This run uses the ASAP7 PDK with modified .lib files. The gates' delay, capacitance and power values were changed, so the results differ from those of the original ASAP7. The other PDK files (.lef, .gds, wire RC) are unchanged.

<file path="config.mk">
export PLATFORM = asap7
export DESIGN_NAME = sig_trace_buffer
export DESIGN_NICKNAME = d
export VERILOG_FILES = /design/src/rtl/sig_trace_buffer.sv
export SDC_FILE = /design/constraint.sdc
export NUM_CORES = 2
export LEC_CHECK = 0
export BC_NLDM_LIB_FILES = /design/modified/asap7sc7p5t_AO_RVT_FF_nldm_211120.lib /design/modified/asap7sc7p5t_INVBUF_RVT_FF_nldm_220122.lib /design/modified/asap7sc7p5t_OA_RVT_FF_nldm_211120.lib /design/modified/asap7sc7p5t_SIMPLE_RVT_FF_nldm_211120.lib /design/modified/asap7sc7p5t_SEQ_RVT_FF_nldm_220123.lib
export BUFFER_PORTS_ARGS = -buffer_cell BUFx2_ASAP7_75t_R
export CORE_ASPECT_RATIO = 0.8
export CORE_MARGIN = 2
export CORE_UTILIZATION = 25
export CORNER = BC
export CTS_CLUSTER_SIZE = 24
export DETAILED_ROUTE_END_ITERATION = 7
export GPL_TIMING_DRIVEN = 0
export PLACE_DENSITY = 0.39
export SLEW_MARGIN = 20
export SYNTH_ARGS = -nofsm -noshare
export SYNTH_HDL_FRONTEND = slang
export SYNTH_SLANG_ARGS = --single-unit
</file>
<file path="constraint.sdc">
# times in ps, capacitances in fF
create_clock -name clk -period 550 [get_ports clk]
set_clock_uncertainty 20 [all_clocks]
set_input_delay 110 -clock clk [delete_from_list [all_inputs] [get_ports clk]]
set_output_delay 110 -clock clk [all_outputs]
set_load 2 [all_outputs]
</file>
<file path="src/rtl/sig_trace_buffer.sv">
// rtl/sig_trace_buffer.sv - armed store-trace FIFO capturing signature or raw stores until halt
// Optional watchdog built when SIG_TRACE_WATCHDOG_EN is defined.
module sig_trace_buffer #(
    parameter int                DATA_W    = 32,
    parameter int                ADDR_W    = 32,
    parameter int                DEPTH     = 64,
    parameter logic [ADDR_W-1:0] SIG_ADDR  = 32'h0000_0F00,
    parameter logic [ADDR_W-1:0] HALT_ADDR = 32'hCAFE_BEEF,
    parameter int                TIMEOUT   = 5000,
    localparam int               PTR_W     = $clog2(DEPTH),
    localparam int               CNT_W     = $clog2(DEPTH) + 1
) (
    input  logic              clk,
    input  logic              rst,
    input  logic              arm,
    input  logic              mode,
    input  logic              st_valid,
    input  logic [ADDR_W-1:0] st_addr,
    input  logic [DATA_W-1:0] st_data,
    input  logic              rd_req,
    output logic [DATA_W-1:0] rd_data,
    output logic              rd_valid,
    output logic [CNT_W-1:0]  count,
    output logic              empty,
    output logic              full,
    output logic              overflow,
    output logic              halted,
    output logic              timeout
);

    typedef enum logic [1:0] {
        IDLE = 2'd0,
        RUN  = 2'd1,
        DONE = 2'd2
    } state_t;

    state_t state_q;
    state_t state_d;

    logic [DATA_W-1:0] mem [DEPTH];
    logic [PTR_W-1:0]  wr_ptr;
    logic [PTR_W-1:0]  rd_ptr;

    logic halt_hit;
    logic wd_expire;
    logic push_req;
    logic pop_ok;
    logic push_ok;
    logic drop;

    assign empty    = (count == '0);
    assign full     = (count == CNT_W'(DEPTH));
    assign halt_hit = (state_q == RUN) && st_valid && (st_addr == HALT_ADDR);
    assign push_req = (state_q == RUN) && st_valid && (st_addr != HALT_ADDR)
                      && (mode || (st_addr == SIG_ADDR));
    assign pop_ok   = rd_req && !empty;
    // A pop frees the slot the same cycle, so a full buffer can still accept a push.
    assign push_ok  = push_req && (!full || pop_ok);
    assign drop     = push_req && full && !pop_ok;

`ifdef SIG_TRACE_WATCHDOG_EN
    localparam int WD_W = $clog2(TIMEOUT + 1);

    logic [WD_W-1:0] wd;

    // Halt takes priority when it lands on the expiry cycle.
    assign wd_expire = (state_q == RUN) && (wd == WD_W'(TIMEOUT - 1)) && !halt_hit;

    always_ff @(posedge clk) begin
        if (rst) begin
            wd      <= '0;
            timeout <= 1'b0;
        end else begin
            if (state_q == IDLE && arm) begin
                wd <= '0;
            end else if (state_q == RUN) begin
                wd <= wd + 1'b1;
            end
            if (wd_expire) begin
                timeout <= 1'b1;
            end
        end
    end
`else
    assign wd_expire = 1'b0;
    assign timeout   = 1'b0;
`endif

    always_ff @(posedge clk) begin
        if (rst) begin
            state_q <= IDLE;
        end else begin
            state_q <= state_d;
        end
    end

    always_comb begin
        state_d = state_q;
        case (state_q)
            IDLE:    if (arm) state_d = RUN;
            RUN:     if (halt_hit || wd_expire) state_d = DONE;
            DONE:    state_d = DONE;
            default: state_d = IDLE;
        endcase
    end

    always_ff @(posedge clk) begin
        if (push_ok) begin
            mem[wr_ptr] <= st_data;
        end
    end

    always_ff @(posedge clk) begin
        if (rst) begin
            wr_ptr   <= '0;
            rd_ptr   <= '0;
            count    <= '0;
            overflow <= 1'b0;
            halted   <= 1'b0;
            rd_valid <= 1'b0;
            rd_data  <= '0;
        end else begin
            rd_valid <= pop_ok;
            if (pop_ok) begin
                rd_data <= mem[rd_ptr];
                rd_ptr  <= rd_ptr + 1'b1;
            end
            if (push_ok) begin
                wr_ptr <= wr_ptr + 1'b1;
            end
            case ({push_ok, pop_ok})
                2'b10:   count <= count + 1'b1;
                2'b01:   count <= count - 1'b1;
                default: count <= count;
            endcase
            if (drop) begin
                overflow <= 1'b1;
            end
            if (halt_hit) begin
                halted <= 1'b1;
            end
        end
    end

endmodule

</file>
<file path="asap7_excerpts/config.mk">
# Excerpt of asap7/config.mk
# The design's config.mk overrides what is set with ?=.
export DONT_USE_CELLS          = *x1p*_ASAP7* *xp*_ASAP7*
export DONT_USE_CELLS          += SDF* ICG*
export IO_PLACER_H             ?= M4
export IO_PLACER_V             ?= M5
export PLACE_DENSITY ?= 0.60
export MIN_ROUTING_LAYER       ?= M2
export MIN_CLK_ROUTING_LAYER   ?= M4
export MAX_ROUTING_LAYER       ?= M7
</file>
<file path="asap7_excerpts/tech.lef">
# Excerpt of asap7/lef/asap7_tech_1x_201209.lef
LAYER M2
  TYPE ROUTING ;
  DIRECTION HORIZONTAL ;
  WIDTH 0.018 ;
  PITCH 0.045 0.036 ;
END M2
LAYER M3
  TYPE ROUTING ;
  DIRECTION VERTICAL ;
  PITCH 0.036 ;
  WIDTH 0.018 ;
END M3
LAYER M4
  TYPE ROUTING ;
  DIRECTION HORIZONTAL ;
  PITCH 0.048 ;
  WIDTH 0.024 ;
END M4
LAYER M5
  TYPE ROUTING ;
  DIRECTION VERTICAL ;
  PITCH 0.048 ;
  WIDTH 0.024 ;
END M5
LAYER M6
  TYPE ROUTING ;
  DIRECTION HORIZONTAL ;
  PITCH 0.064 ;
  WIDTH 0.032 ;
END M6
LAYER M7
  TYPE ROUTING ;
  DIRECTION VERTICAL ;
  PITCH 0.064 ;
  WIDTH 0.032 ;
  TYPE ROUTING ;
  DIRECTION VERTICAL ;
END M7
# Excerpt of asap7/lef/asap7sc7p5t_28_R_1x_220121a.lef
SITE asap7sc7p5t
  CLASS CORE ;
  SIZE 0.054 BY 0.270 ;
END asap7sc7p5t
</file>
<file path="asap7_excerpts/setRC.tcl">
# Excerpt of asap7/setRC.tcl
# kohm/um and fF/um, for estimates until the routed wires are extracted.
set_layer_rc -layer M2 -resistance 4.62311E-02 -capacitance 1.84542E-01
set_layer_rc -layer M3 -resistance 3.63251E-02 -capacitance 1.53955E-01
set_layer_rc -layer M4 -resistance 2.03083E-02 -capacitance 1.89434E-01
set_layer_rc -layer M5 -resistance 1.93005E-02 -capacitance 1.71593E-01
set_layer_rc -layer M6 -resistance 1.18619E-02 -capacitance 1.76146E-01
set_layer_rc -layer M7 -resistance 1.25311E-02 -capacitance 1.47030E-01
set_wire_rc -signal -resistance 3.23151E-02 -capacitance 1.73323E-01
set_wire_rc -clock -resistance 5.13971E-02 -capacitance 1.44549E-01
</file>
<file path="asap7_excerpts/modified/cells.lib">
/* modified .lib (not the original values) */
/* Excerpt of the modified library that the flow read. Cells: for some kinds of gate, the type with
   the most total area after synthesis. It also covers part of the worst setup path after synthesis.
   Some of that path's arcs have their delay table, with only the index points near the path's slews
   and loads. Where several tables fit an arc's edges, the slowest sets its delay; tables that set
   no delay on this path are left out. Further tables are examples, with their first few index
   points only. All files have the units and conditions of the first. Everything else is left out.
   */
/* /design/modified/asap7sc7p5t_AO_RVT_FF_nldm_211120.lib (modified) */
library (asap7sc7p5t_AO_RVT_FF_nldm_211120) {
  delay_model : table_lookup;
  capacitive_load_unit (1,ff);
  leakage_power_unit : "1pW";
  time_unit : "1ps";
  voltage_unit : "1V";
  nom_voltage : 0.77;
  lu_table_template (delay_template_7x7_x1) {
    variable_1 : input_net_transition;
    variable_2 : total_output_net_capacitance;
  }
  power_lut_template (power_template_7x7_x1) {
    variable_1 : input_transition_time;
    variable_2 : total_output_net_capacitance;
  }
  cell (AO21x1_ASAP7_75t_R) {
    area : 0.08748;
    leakage_power () {
      value : 59.0509;
    }
    pin (Y) {
      direction : output;
      function : "(A1 * A2) + (B)";
      timing () {
        related_pin : "B";
        timing_sense : positive_unate;
        timing_type : combinational;
        when : "(!A1 * A2)";
        cell_rise (delay_template_7x7_x1) {
          index_1 ("10, 20, 40, 80");
          index_2 ("0.72, 1.44");
          values ( \
            "13.3699, 15.7504", \
            "15.7672, 18.197", \
            "18.9782, 21.4186", \
            "22.9702, 25.511" \
          );
        }
      }
      internal_power () {
        related_pin : "B";
        when : "(!A1 * !A2)";
        rise_power (power_template_7x7_x1) {
          index_1 ("5, 10, 20");
          index_2 ("0.72, 1.44, 2.88");
          values ( \
            "0.122072, 0.127815, 0.132795", \
            "0.11621, 0.120936, 0.126091", \
            "0.112778, 0.117062, 0.122506" \
          );
        }
      }
    }
    pin (A1) {
      direction : input;
      capacitance : 0.607608;
    }
    pin (A2) {
      direction : input;
      capacitance : 0.62149;
    }
    pin (B) {
      direction : input;
      capacitance : 0.621774;
    }
  }
}
/* /design/modified/asap7sc7p5t_INVBUF_RVT_FF_nldm_220122.lib (modified) */
library (asap7sc7p5t_INVBUF_RVT_FF_nldm_211120) {
  lu_table_template (delay_template_7x7_x1) {
    variable_1 : input_net_transition;
    variable_2 : total_output_net_capacitance;
  }
  cell (BUFx2_ASAP7_75t_R) {
    area : 0.0729;
    leakage_power () {
      value : 38.2706;
    }
    pin (Y) {
      direction : output;
      function : "A";
      timing () {
        related_pin : "A";
        timing_sense : positive_unate;
        timing_type : combinational;
        cell_rise (delay_template_7x7_x1) {
          index_1 ("5, 10, 20");
          index_2 ("1.44, 2.88");
          values ( \
            "14.5013, 17.1148", \
            "16.2437, 18.8505", \
            "19.3317, 21.9222" \
          );
        }
      }
    }
    pin (A) {
      direction : input;
      capacitance : 0.450093;
    }
  }
  cell (INVx1_ASAP7_75t_R) {
    area : 0.04374;
    leakage_power () {
      value : 26.093;
    }
    pin (Y) {
      direction : output;
      function : "!A";
      timing () {
        related_pin : "A";
        timing_sense : negative_unate;
        timing_type : combinational;
        cell_fall (delay_template_7x7_x1) {
          index_1 ("20, 40, 80, 160");
          index_2 ("0.72, 1.44, 2.88, 5.76, 11.52");
          values ( \
            "7.06933, 9.65219, 13.641, 20.1867, 32.7136", \
            "8.88347, 12.3659, 17.7596, 25.8874, 38.8616", \
            "11.0258, 15.6987, 22.8199, 33.8456, 50.3832", \
            "13.3416, 19.5747, 29.1298, 43.5515, 65.9665" \
          );
        }
      }
    }
    pin (A) {
      direction : input;
      capacitance : 0.581159;
    }
  }
}
/* /design/modified/asap7sc7p5t_OA_RVT_FF_nldm_211120.lib (modified) */
library (asap7sc7p5t_OA_RVT_FF_nldm_211120) {
  lu_table_template (delay_template_7x7_x1) {
    variable_1 : input_net_transition;
    variable_2 : total_output_net_capacitance;
  }
  cell (OA211x2_ASAP7_75t_R) {
    area : 0.11664;
    leakage_power () {
      value : 56.0337;
    }
    pin (Y) {
      direction : output;
      function : "(A1 * B * C) + (A2 * B * C)";
    }
    pin (A1) {
      direction : input;
      capacitance : 0.405875;
    }
    pin (A2) {
      direction : input;
      capacitance : 0.427814;
    }
    pin (B) {
      direction : input;
      capacitance : 0.327763;
    }
    pin (C) {
      direction : input;
      capacitance : 0.335446;
    }
  }
  cell (OAI21x1_ASAP7_75t_R) {
    area : 0.11664;
    pin (Y) {
      direction : output;
      function : "(!A1 * !A2) + (!B)";
      timing () {
        related_pin : "A1";
        timing_sense : negative_unate;
        timing_type : combinational;
        cell_rise (delay_template_7x7_x1) {
          index_1 ("5, 10, 20");
          index_2 ("1.44, 2.88, 5.76");
          values ( \
            "10.3032, 14.3068, 22.2411", \
            "11.8966, 15.9124, 23.8144", \
            "15.0925, 19.3941, 27.3606" \
          );
        }
      }
    }
    pin (A1) {
      direction : input;
      capacitance : 0.929407;
    }
    pin (A2) {
      direction : input;
      capacitance : 0.80919;
    }
    pin (B) {
      direction : input;
      capacitance : 1.03417;
    }
  }
}
/* /design/modified/asap7sc7p5t_SIMPLE_RVT_FF_nldm_211120.lib (modified) */
library (asap7sc7p5t_SIMPLE_RVT_FF_nldm_250407) {
  lu_table_template (delay_template_7x7) {
    variable_1 : input_net_transition;
    variable_2 : total_output_net_capacitance;
  }
  power_lut_template (power_template_7x7) {
    variable_1 : input_transition_time;
    variable_2 : total_output_net_capacitance;
  }
  cell (AND2x2_ASAP7_75t_R) {
    area : 0.08748;
    pin (Y) {
      direction : output;
      function : "(A * B)";
      timing () {
        related_pin : "B";
        timing_sense : positive_unate;
        timing_type : combinational;
        cell_fall (delay_template_7x7) {
          index_1 ("5, 10, 20");
          index_2 ("1.44, 2.88, 5.76");
          values ( \
            "16.8546, 19.5688, 24.1915", \
            "18.8415, 21.556, 26.1829", \
            "22.7112, 25.4072, 30.0545" \
          );
        }
      }
    }
    pin (A) {
      direction : input;
      capacitance : 0.559872;
    }
    pin (B) {
      direction : input;
      capacitance : 0.571241;
    }
  }
  cell (AND3x1_ASAP7_75t_R) {
    area : 0.08748;
    cell_leakage_power : 30.3067;
    leakage_power () {
      value : 30.3067;
    }
    pin (Y) {
      direction : output;
      function : "(A * B * C)";
    }
    pin (A) {
      direction : input;
      capacitance : 0.646789;
    }
    pin (B) {
      direction : input;
      capacitance : 0.606323;
    }
    pin (C) {
      direction : input;
      capacitance : 0.638963;
    }
  }
  cell (FAx1_ASAP7_75t_R) {
    area : 0.20412;
    cell_leakage_power : 58.172;
    leakage_power () {
      value : 58.172;
    }
    pin (CON) {
      direction : output;
      function : "(!A * !B) + (!A * !CI) + (!B * !CI)";
      timing () {
        related_pin : "CI";
        timing_sense : negative_unate;
        timing_type : combinational;
        when : "(!A * B)";
        cell_rise (delay_template_7x7) {
          index_1 ("40, 80");
          index_2 ("1.44, 2.88, 5.76");
          values ( \
            "34.4318, 44.4603, 63.1155", \
            "44.7049, 57.6844, 79.1" \
          );
        }
      }
    }
    pin (SN) {
      direction : output;
      function : "(A * B * !CI) + (A * !B * CI) + (!A * B * CI) + (!A * !B * !CI)";
    }
    pin (A) {
      direction : input;
      capacitance : 1.79809;
    }
    pin (B) {
      direction : input;
      capacitance : 1.97294;
    }
    pin (CI) {
      direction : input;
      capacitance : 1.45314;
    }
  }
  cell (NAND2x1_ASAP7_75t_R) {
    area : 0.08748;
    cell_leakage_power : 31.3998;
    leakage_power () {
      value : 31.3998;
    }
    pin (Y) {
      direction : output;
      function : "(!A) + (!B)";
      timing () {
        related_pin : "A";
        timing_sense : negative_unate;
        timing_type : combinational;
        cell_rise (delay_template_7x7) {
          index_1 ("5, 10");
          index_2 ("0.72, 1.44");
          values ( \
            "8.99573, 11.3184", \
            "10.897, 13.2335" \
          );
        }
      }
      internal_power () {
        related_pin : "B";
        rise_power (power_template_7x7) {
          index_1 ("5, 10");
          index_2 ("0.72, 1.44");
          values ( \
            "0.194244, 0.212372", \
            "0.177162, 0.19289" \
          );
        }
      }
    }
    pin (A) {
      direction : input;
      capacitance : 0.830815;
    }
    pin (B) {
      direction : input;
      capacitance : 0.832023;
    }
  }
  cell (NOR2x1_ASAP7_75t_R) {
    area : 0.08748;
    cell_leakage_power : 23.8539;
    leakage_power () {
      value : 23.8539;
    }
    pin (Y) {
      direction : output;
      function : "(!A * !B)";
      timing () {
        related_pin : "A";
        timing_sense : negative_unate;
        timing_type : combinational;
        cell_rise (delay_template_7x7) {
          index_1 ("5, 10, 20");
          index_2 ("0.72, 1.44");
          values ( \
            "5.56019, 7.10824", \
            "6.55892, 8.15638", \
            "7.8456, 9.75021" \
          );
        }
      }
    }
    pin (A) {
      direction : input;
      capacitance : 1.05676;
    }
    pin (B) {
      direction : input;
      capacitance : 1.07106;
    }
  }
  cell (OR3x1_ASAP7_75t_R) {
    area : 0.08748;
    cell_leakage_power : 32.763;
    leakage_power () {
      value : 32.763;
    }
    pin (Y) {
      direction : output;
      function : "(A) + (B) + (C)";
    }
    pin (A) {
      direction : input;
      capacitance : 0.53603;
    }
    pin (B) {
      direction : input;
      capacitance : 0.502813;
    }
    pin (C) {
      direction : input;
      capacitance : 0.52994;
    }
  }
  cell (OR5x1_ASAP7_75t_R) {
    area : 0.11664;
    pin (Y) {
      direction : output;
      function : "(A) + (B) + (C) + (D) + (E)";
      timing () {
        related_pin : "E";
        timing_sense : positive_unate;
        timing_type : combinational;
        cell_fall (delay_template_7x7) {
          index_1 ("5, 10");
          index_2 ("0.72, 1.44");
          values ( \
            "25.2066, 27.7467", \
            "25.8751, 28.4089" \
          );
        }
      }
    }
    pin (A) {
      direction : input;
      capacitance : 0.465219;
    }
    pin (B) {
      direction : input;
      capacitance : 0.428432;
    }
    pin (C) {
      direction : input;
      capacitance : 0.426789;
    }
    pin (D) {
      direction : input;
      capacitance : 0.427122;
    }
    pin (E) {
      direction : input;
      capacitance : 0.460552;
    }
  }
  cell (TIELOx1_ASAP7_75t_R) {
    area : 0.04374;
    cell_leakage_power : 0.842978;
    leakage_power () {
      value : 0.842978;
    }
    pin (L) {
      direction : output;
      function : "0";
    }
  }
  cell (XNOR2x2_ASAP7_75t_R) {
    area : 0.16038;
    cell_leakage_power : 64.8333;
    leakage_power () {
      value : 64.8333;
    }
    pin (Y) {
      direction : output;
      function : "(A * B) + (!A * !B)";
      timing () {
        related_pin : "A";
        timing_sense : non_unate;
        timing_type : combinational;
        cell_rise (delay_template_7x7) {
          index_1 ("5, 10, 20");
          index_2 ("1.44, 2.88");
          values ( \
            "21.5647, 23.9228", \
            "22.7663, 25.13", \
            "24.8694, 27.2301" \
          );
        }
      }
    }
    pin (A) {
      direction : input;
      capacitance : 0.844147;
    }
    pin (B) {
      direction : input;
      capacitance : 0.791185;
    }
  }
}
/* /design/modified/asap7sc7p5t_SEQ_RVT_FF_nldm_220123.lib (modified) */
library (asap7sc7p5t_SEQ_RVT_FF_nldm_220123) {
  lu_table_template (delay_template_7x7) {
    variable_1 : input_net_transition;
    variable_2 : total_output_net_capacitance;
  }
  power_lut_template (passive_power_template_7x1) {
    variable_1 : input_transition_time;
  }
  cell (DFFHQNx1_ASAP7_75t_R) {
    area : 0.2916;
    leakage_power () {
      value : 81.3769;
    }
    pin (QN) {
      direction : output;
      function : "IQN";
      timing () {
        related_pin : "CLK";
        timing_sense : non_unate;
        timing_type : rising_edge;
        cell_rise (delay_template_7x7) {
          index_1 ("5, 10");
          index_2 ("0.72, 1.44");
          values ( \
            "45.5691, 50.0664", \
            "47.6925, 52.1361" \
          );
        }
      }
    }
    pin (CLK) {
      direction : input;
      capacitance : 0.381067;
      internal_power () {
        when : "(!D * !QN)";
        fall_power (passive_power_template_7x1) {
          index_1 ("5, 10, 20");
          values ( \
            "0.547454, 0.543034, 0.539102" \
          );
        }
      }
    }
    pin (D) {
      direction : input;
      capacitance : 0.453585;
    }
    ff (IQN,IQNN) {
      clocked_on : "CLK";
      next_state : "!D";
    }
  }
}
</file>
The following results are with the modified .lib, not the original.
Word-level counts from Yosys, hierarchy flattened

Memory sizes are Yosys's and may differ from the RTL's. A register that Yosys moved wholly into a read port is not among the register bits.
Cells that the tools add are included.

Memories kept: 1
Bits of input ports: 70
Output and inout port bits: 45
Logic and storage cells: 45
Bits in latches: 0
Register bits: 24
RAM bits: 2,048
ROM bits: 0

Reduce and logical (&&, ||, !) cells: 17
Shift operators: 0
$mul: 0
Bitwise logic cells: 0
Add/sub/neg operators: 4
$lt $le $gt $ge: 0
Divide/modulo/power cells: 0
Equal/unequal tests: 10
Multiplexer cells: 6

Memories:

| name | words | width | read ports | clocked after memory_dff | write ports | RTL line | RTL |
|---|---|---|---|---|---|---|---|
| mem  | 64    | 32    | 1          | 1                        | 1           | 40       | `logic [DATA_W-1:0] mem [DEPTH];` |

Operator list:

| kind                   | count |
|---|---|
| $eq A32 B12 Y1 const B | 1 |
| $eq A32 B32 Y1 const B | 1 |
| $ne A32 B32 Y1 const B | 1 |
| $pmux W7 S2            | 1 |
| $add A6 B1 Y6 const B  | 2 |
| $logic_and A1 B1 Y1    | 8 |
| $add A7 B1 Y7 const B  | 1 |
| $eq A7 B7 Y1 const B   | 1 |
| $logic_not A7 Y1       | 1 |
| $sub A7 B1 Y7 const B  | 1 |
| $pmux W2 S3            | 1 |
| $eq A2 B1 Y1 const B   | 2 |
| $eq A2 B2 Y1 const B   | 2 |
| $mux W2                | 2 |
| $ne A2 B2 Y1 const B   | 2 |
| $logic_not A1 Y1       | 3 |
| $logic_not A2 Y1       | 1 |
| $logic_or A1 B1 Y1     | 2 |
| $mux W1                | 2 |
| $reduce_and A2 Y1      | 1 |
| $reduce_bool A2 Y1     | 1 |

Depth between registers and ports, before layout

Word-level depth: 7
Mapped depth: 13
Depth with buffers taken out: 12

Least setup slack after synthesis

OpenSTA, ideal clock, no wires.

Kind: input to register
From: in st_addr[14]
To: reg count[2]
Required time: 509.6 ps
Library setup time: 20.4 ps
Slack: 118.3 ps
Stages: 12
Arrival time: 391.3 ps
Path through: OR4x1 -> OR5x1 -> OR4x1 -> AND2x2 -> OAI21x1 -> INVx1 -> FAx1 -> INVx1 -> AND2x2 -> AND3x1 -> AOI211x1 -> AO21x1

Longest elaborated chain between the ends: 6

Ends and longest elaborated chain:

| element                                                          | RTL line | RTL |
|---|---|---|
| start, declared                                                  | 18       | `input logic [ADDR_W-1:0] st_addr,` |
| $ne A32 B32 Y1 / $eq A32 B12 Y1 (equally long branches)          | 54, 55   |  |
| $logic_and A1 B1 Y1 / $logic_or A1 B1 Y1 (equally long branches) | 54, 55   |  |
| $logic_and A1 B1 Y1 (*)                                          | 55       | `&& (mode \|\| (st_addr == SIG_ADDR));` |
| $logic_and A1 B1 Y1 (*)                                          | 58       | `assign push_ok = push_req && (!full \|\| pop_ok);` |
| $eq A2 B1 Y1 / $eq A2 B2 Y1 (equally long branches)              | 131      | `case ({push_ok, pop_ok})` |
| $pmux W7 S2 / $reduce_bool A2 Y1 (equally long branches)         | -        |  |
| end signal, assigned                                             | 132      | `2'b10: count <= count + 1'b1;` |
| end signal, assigned                                             | 133      | `2'b01: count <= count - 1'b1;` |
| end signal, assigned                                             | 134      | `default: count <= count;` |
| end, declared                                                    | 23       | `output logic [CNT_W-1:0] count,` |

Mark *: on every way between the ends. The rest lies on a longest branch, timed or not.
A chain may end at the register's enable or synchronous reset.

The excerpt's cells in the synthesized netlist

Instances and area:

| cell                          | count  | total area (µm²) |
|---|---|---|
| DFFHQNx1                      | 2,104  | 613.526 |
| AO21x1                        | 1,547  | 135.332 |
| NAND2x1                       | 1,509  | 132.007 |
| OA211x2                       | 1,018  | 118.740 |
| NOR2x1                        | 852    | 74.533 |
| BUFx2                         | 986    | 71.879 |
| OR3x1                         | 578    | 50.563 |
| INVx1                         | 1,099  | 48.070 |
| AND3x1                        | 459    | 40.153 |
| AND2x2                        | 46     | 4.024 |
| OR5x1                         | 20     | 2.333 |
| XNOR2x2                       | 6      | 0.962 |
| OAI21x1                       | 3      | 0.350 |
| FAx1                          | 1      | 0.204 |
| TIELOx1                       | 1      | 0.044 |
| types not in the excerpt (30) | 1,433  | 158.091 |
| total                         | 11,662 | 1,450.812 |

Cell delays on the worst setup path before layout

OpenSTA, ideal clock, no wires.

Kind: input to register
Input arrival: 110.0 ps

Arc by arc:

| cell     | arc     | edge in and out | slew at the input (ps) | output load (fF) | arc delay (ps) | output arrival (ps) |
|---|---|---|---|---|---|---|
| OR4x1    | D->Y    | fall->fall      | 0.0                    | 0.46             | 18.9           | 128.9 |
| OR5x1    | E->Y    | fall->fall      | 6.9                    | 0.52             | 24.7           | 153.7 |
| OR4x1    | D->Y    | fall->fall      | 8.2                    | 3.36             | 27.9           | 181.6 |
| AND2x2   | B->Y    | fall->fall      | 18.4                   | 3.96             | 26.5           | 208.1 |
| OAI21x1  | A1->Y   | fall->rise      | 16.1                   | 4.79             | 23.3           | 231.4 |
| INVx1    | A->Y    | rise->fall      | 36.8                   | 7.63             | 29.2           | 260.6 |
| FAx1     | CI->CON | fall->rise      | 40.9                   | 3.32             | 47.6           | 308.2 |
| INVx1    | A->Y    | rise->fall      | 70.8                   | 1.70             | 16.1           | 324.3 |
| AND2x2   | A->Y    | fall->fall      | 21.2                   | 0.63             | 22.8           | 347.1 |
| AND3x1   | C->Y    | fall->fall      | 6.8                    | 1.58             | 17.3           | 364.5 |
| AOI211x1 | B->Y    | fall->rise      | 12.4                   | 0.61             | 11.9           | 376.3 |
| AO21x1   | B->Y    | rise->rise      | 20.8                   | 0.45             | 15.0           | 391.3 |

Arrival time: 391.3 ps
Required time: 509.6 ps
Slack: 118.3 ps

The following results are with the modified .lib, not the original.
==> out/qor.txt <==
========================================================================================================
Result of the run ......................................................................... complete, no violations
Detailed-routed wire length on M4 .........................................................    19,100 um
Peak Freq .................................................................................     1900 MHz
Die boundary height .......................................................................      72.1 um
Syn_area_per_cell .........................................................................   0.124 um^2
Max Buffers Root-to-Sink ..................................................................            4
Net count of the mapped netlist ...........................................................       11,700
Primary flip-flop cell chosen by synthesis mapping ........................................ DFFHQNx1_ASAP7_75t_R
Pins over their slew limit ................................................................            0
Yosys reg bits ............................................................................        2,104
Hold-fix buffers at CTS ...................................................................           37
Count of buffers added by post-CTS timing repair for setup ................................            0
Tightest hold margin ......................................................................      33.0 ps
IO Port Bufs ..............................................................................           81
Number of antenna repair diodes ...........................................................            0
Buffer cell driving the clock tree root ................................................... BUFx24_ASAP7_75t_R
CP max-delay cell ......................................................................... OA211x2_ASAP7_75t_R
Post-Route Setup TNS ......................................................................         0 ps
Number of setup violations in the final report ............................................            0
Period utilization ........................................................................        0.958
Transition time at the pin with the least slew margin .....................................       178 ps
Static leakage ............................................................................       600 nW
Time the worst path needs with I/O delays and setup .......................................       527 ps
IR drop worst, VDD ........................................................................    0.00373 V
Mapped Cells ..............................................................................       11,700
Area enclosed by the die boundary .........................................................    6430 um^2
Data required time of the critical path ...................................................       647 ps
Drt via density ...........................................................................         10.6
Data arrival time at the worst-slack endpoint .............................................       624 ps
Routability-driven placement congestion ratio .............................................        0.792
Max-Cap Viols .............................................................................            0
Clock H-tree levels .......................................................................            4
Wire length on M2 .........................................................................    33,600 um
Net count, final ..........................................................................       12,000
Remaining Overflow, GRT ...................................................................            0
Largest net degree at the start of global routing .........................................           24
Remaining antenna violation count .........................................................            0
Fraction of layout cells with a size suffix above 1 .......................................        0.273
Cells resized by post-CTS repair ..........................................................            0
DP HPWL ...................................................................................    71,800 um
Path category of the worst min-delay check ................................................    in -> reg
X dimension of the die ....................................................................      89.2 um
Sequence of cells on the critical path .................................................... BUFx2 > BUFx2 > BUFx2 > BUFx2 > OA211x2 > OR3x1 > AO33x2 > NOR2x1 > OAI22x1 > AO22x1
Unrepaired setup endpoints after global routing ...........................................        false
Drt pass-1 iters ..........................................................................            5
Worst setup path class ....................................................................   reg -> reg
Worst path max stage delay ................................................................        73 ps
Via count of the first global-routing pass ................................................       99,200
Floorplan core area .......................................................................    5770 um^2
Max FO, Critical Path .....................................................................           10
Post-route DRC violation count ............................................................            0
CTS tree ..................................................................................        built
Number of warnings reported in the yosys synthesis log ....................................            1
Number of unique standard cell types used by synthesis ....................................           45
Total global routing track utilization ....................................................        0.168
Iter 0 DRT Violations .....................................................................        3,824
Number of top-level design ports ..........................................................          115
Routed len/inst ...........................................................................      7.41 um
Share of the yosys chip area belonging to registers .......................................        0.423
Total length of routed M3 wires ...........................................................    38,700 um
Fraction of synthesis flops using an asynchronous set or reset pin ........................            0
Critical Path End Type ....................................................................         flop
Row Count .................................................................................          251
Power density relative to cell area ....................................................... 10,200 nW/um^2
Synthesis-to-finish area growth ...........................................................        7.33%
Number of hold violations in the final report .............................................            0
Summed instance area of the synthesized netlist ...........................................    1450 um^2
CP most frequent cell ..................................................................... BUFx2_ASAP7_75t_R
Vias ......................................................................................      137,000
Total CTS buffers .........................................................................          136
Initial core utilization ..................................................................        0.252
Clock tree sinks ..........................................................................        2,104
Worst relative slew slack .................................................................        0.443
Startpoint types ..........................................................................         flop
Post-CTS clock slew at the launch and capture registers of the worst setup and hold paths .        15 ps
Final WL ..................................................................................    95,600 um
Clock Latency Late Sink ...................................................................       122 ps
Wire length of the first global-routing pass ..............................................   113,000 um
========================================================================================================
## synthesized netlist by cell type (all sizes together), types with 61 or more instances
cell	number	share of area
OR3	578	0.035
AND3	460	0.028
BUF	1206	0.065
AOI21	440	0.035
INV	1099	0.033
OA21	486	0.034
DFFHQN	2104	0.42
AO21	1625	0.099
NOR2	852	0.051
OA211	1018	0.082
AND4	61	0.0043
AO33	63	0.0063
NAND2	1512	0.091
## logic make-up (layout without fill, tap and decap cells)
family / after synthesis / after routing / synth area share
AO/OA/AOI/OAI: 3662 / 3662 / 0.260
XOR/XNOR: 6 / 6 / 0.000663
adder cells (fa/ha/maj): 1 / 1 / 0.000141
buffers and inverters: 2305 / 2655 / 0.0983
flip-flops: 2104 / 2104 / 0.423
other: 1 / 1 / 0.0000301
AND/OR/NAND/NOR: 3583 / 3583 / 0.218
## per-layer routing
metal  vias up  part of all wire  GRT usage
M7           -           0.00028   0.000128
M6          12            0.0022    0.00114
M5         212             0.042     0.0421
M4        2147              0.20      0.147
M3       15800              0.40      0.290
M2       79600              0.35      0.354
M1       39500                 -          -
## area by class of cell
type	instances	area, um^2
fillers	25700	4210
multi-input cells	7252	695
flip-flops and latches	2104	614
plain buffers	1206	94.5
clock buffers	180	66.5
inverters	1099	48.1
well taps	881	25.7
repair buffers	118	8.60
clock inverters	52	5.63
tie cells	1	0.0437
## registers in the layout, indices dropped and copies added (netlist names)
name and cells:
rd_data 32, overflow 1, rd_ptr 6, wr_ptr 6, state_q 2, halted 1, mem 2048, rd_valid 1
count 7
## cells in the final DEF (no fill, tap or decap), types with 160 or more instances in the layout
master and instances:
AO21x1_ASAP7_75t_R 1547, OR3x1_ASAP7_75t_R 578, DFFHQNx1_ASAP7_75t_R 2104, AND3x1_ASAP7_75t_R 459
BUFx2_ASAP7_75t_R 1127, AOI21x1_ASAP7_75t_R 440, NAND2x1_ASAP7_75t_R 1509, INVx1_ASAP7_75t_R 1099
OA21x2_ASAP7_75t_R 486, NOR2x1_ASAP7_75t_R 852, BUFx3_ASAP7_75t_R 160, OA211x2_ASAP7_75t_R 1018
## critical path, delay by kind of cell (launching register included)
| family | cells | cell delay [ps] |
|---|---|---|
| flops | 1 | 45 |
| compound gates | 4 | 159 |
| simple gates | 2 | 45 |
| buf+inv | 4 | 168 |
## report_power, final
| part | switching, mW | total [mW] | internal, mW | leakage (nW) |
|---|---|---|---|---|
| registers | 0.0605 | 4.50 | 4.44 | 149 |
| clock network | 2.00 | 5.96 | 3.96 | 32.3 |
| logic | 3.62 | 5.45 | 1.82 | 419 |
## per-stage QoR
stage | utilization | setup slack, ps | power [mW] | instances | instance area (um^2)
finish | 0.270 | 23.1 | 15.9 | 12900 | 1560
global route | 0.270 | 55.4 | 15.9 | 12900 | 1560
CTS | 0.270 | 75.0 | 15.5 | 12900 | 1560
detailed placement | 0.257 | 32.7 | 9.76 | 12600 | 1480
global placement | 0.257 | 35.0 | 9.77 | 12600 | 1480
floorplan | - | 118 | 7.41 | 11700 | 1450
## path summary, 6_finish.rpt
kind,end,cells past startpoint,slack [ps],startpoint
max,rd_data[11]$_SDFFE_PP0P_,10,23,rd_ptr[0]$_SDFFE_PP0P_
min,mem[1][19]$_DFFE_PP_,3,33,st_data[19]
max reg2reg,rd_data[11]$_SDFFE_PP0P_,10,23,rd_ptr[0]$_SDFFE_PP0P_
min reg2reg,state_q[1]$_SDFFE_PP0P_,2,34,state_q[0]$_SDFFE_PP0P_
Power figures use the tool's default switching activity.
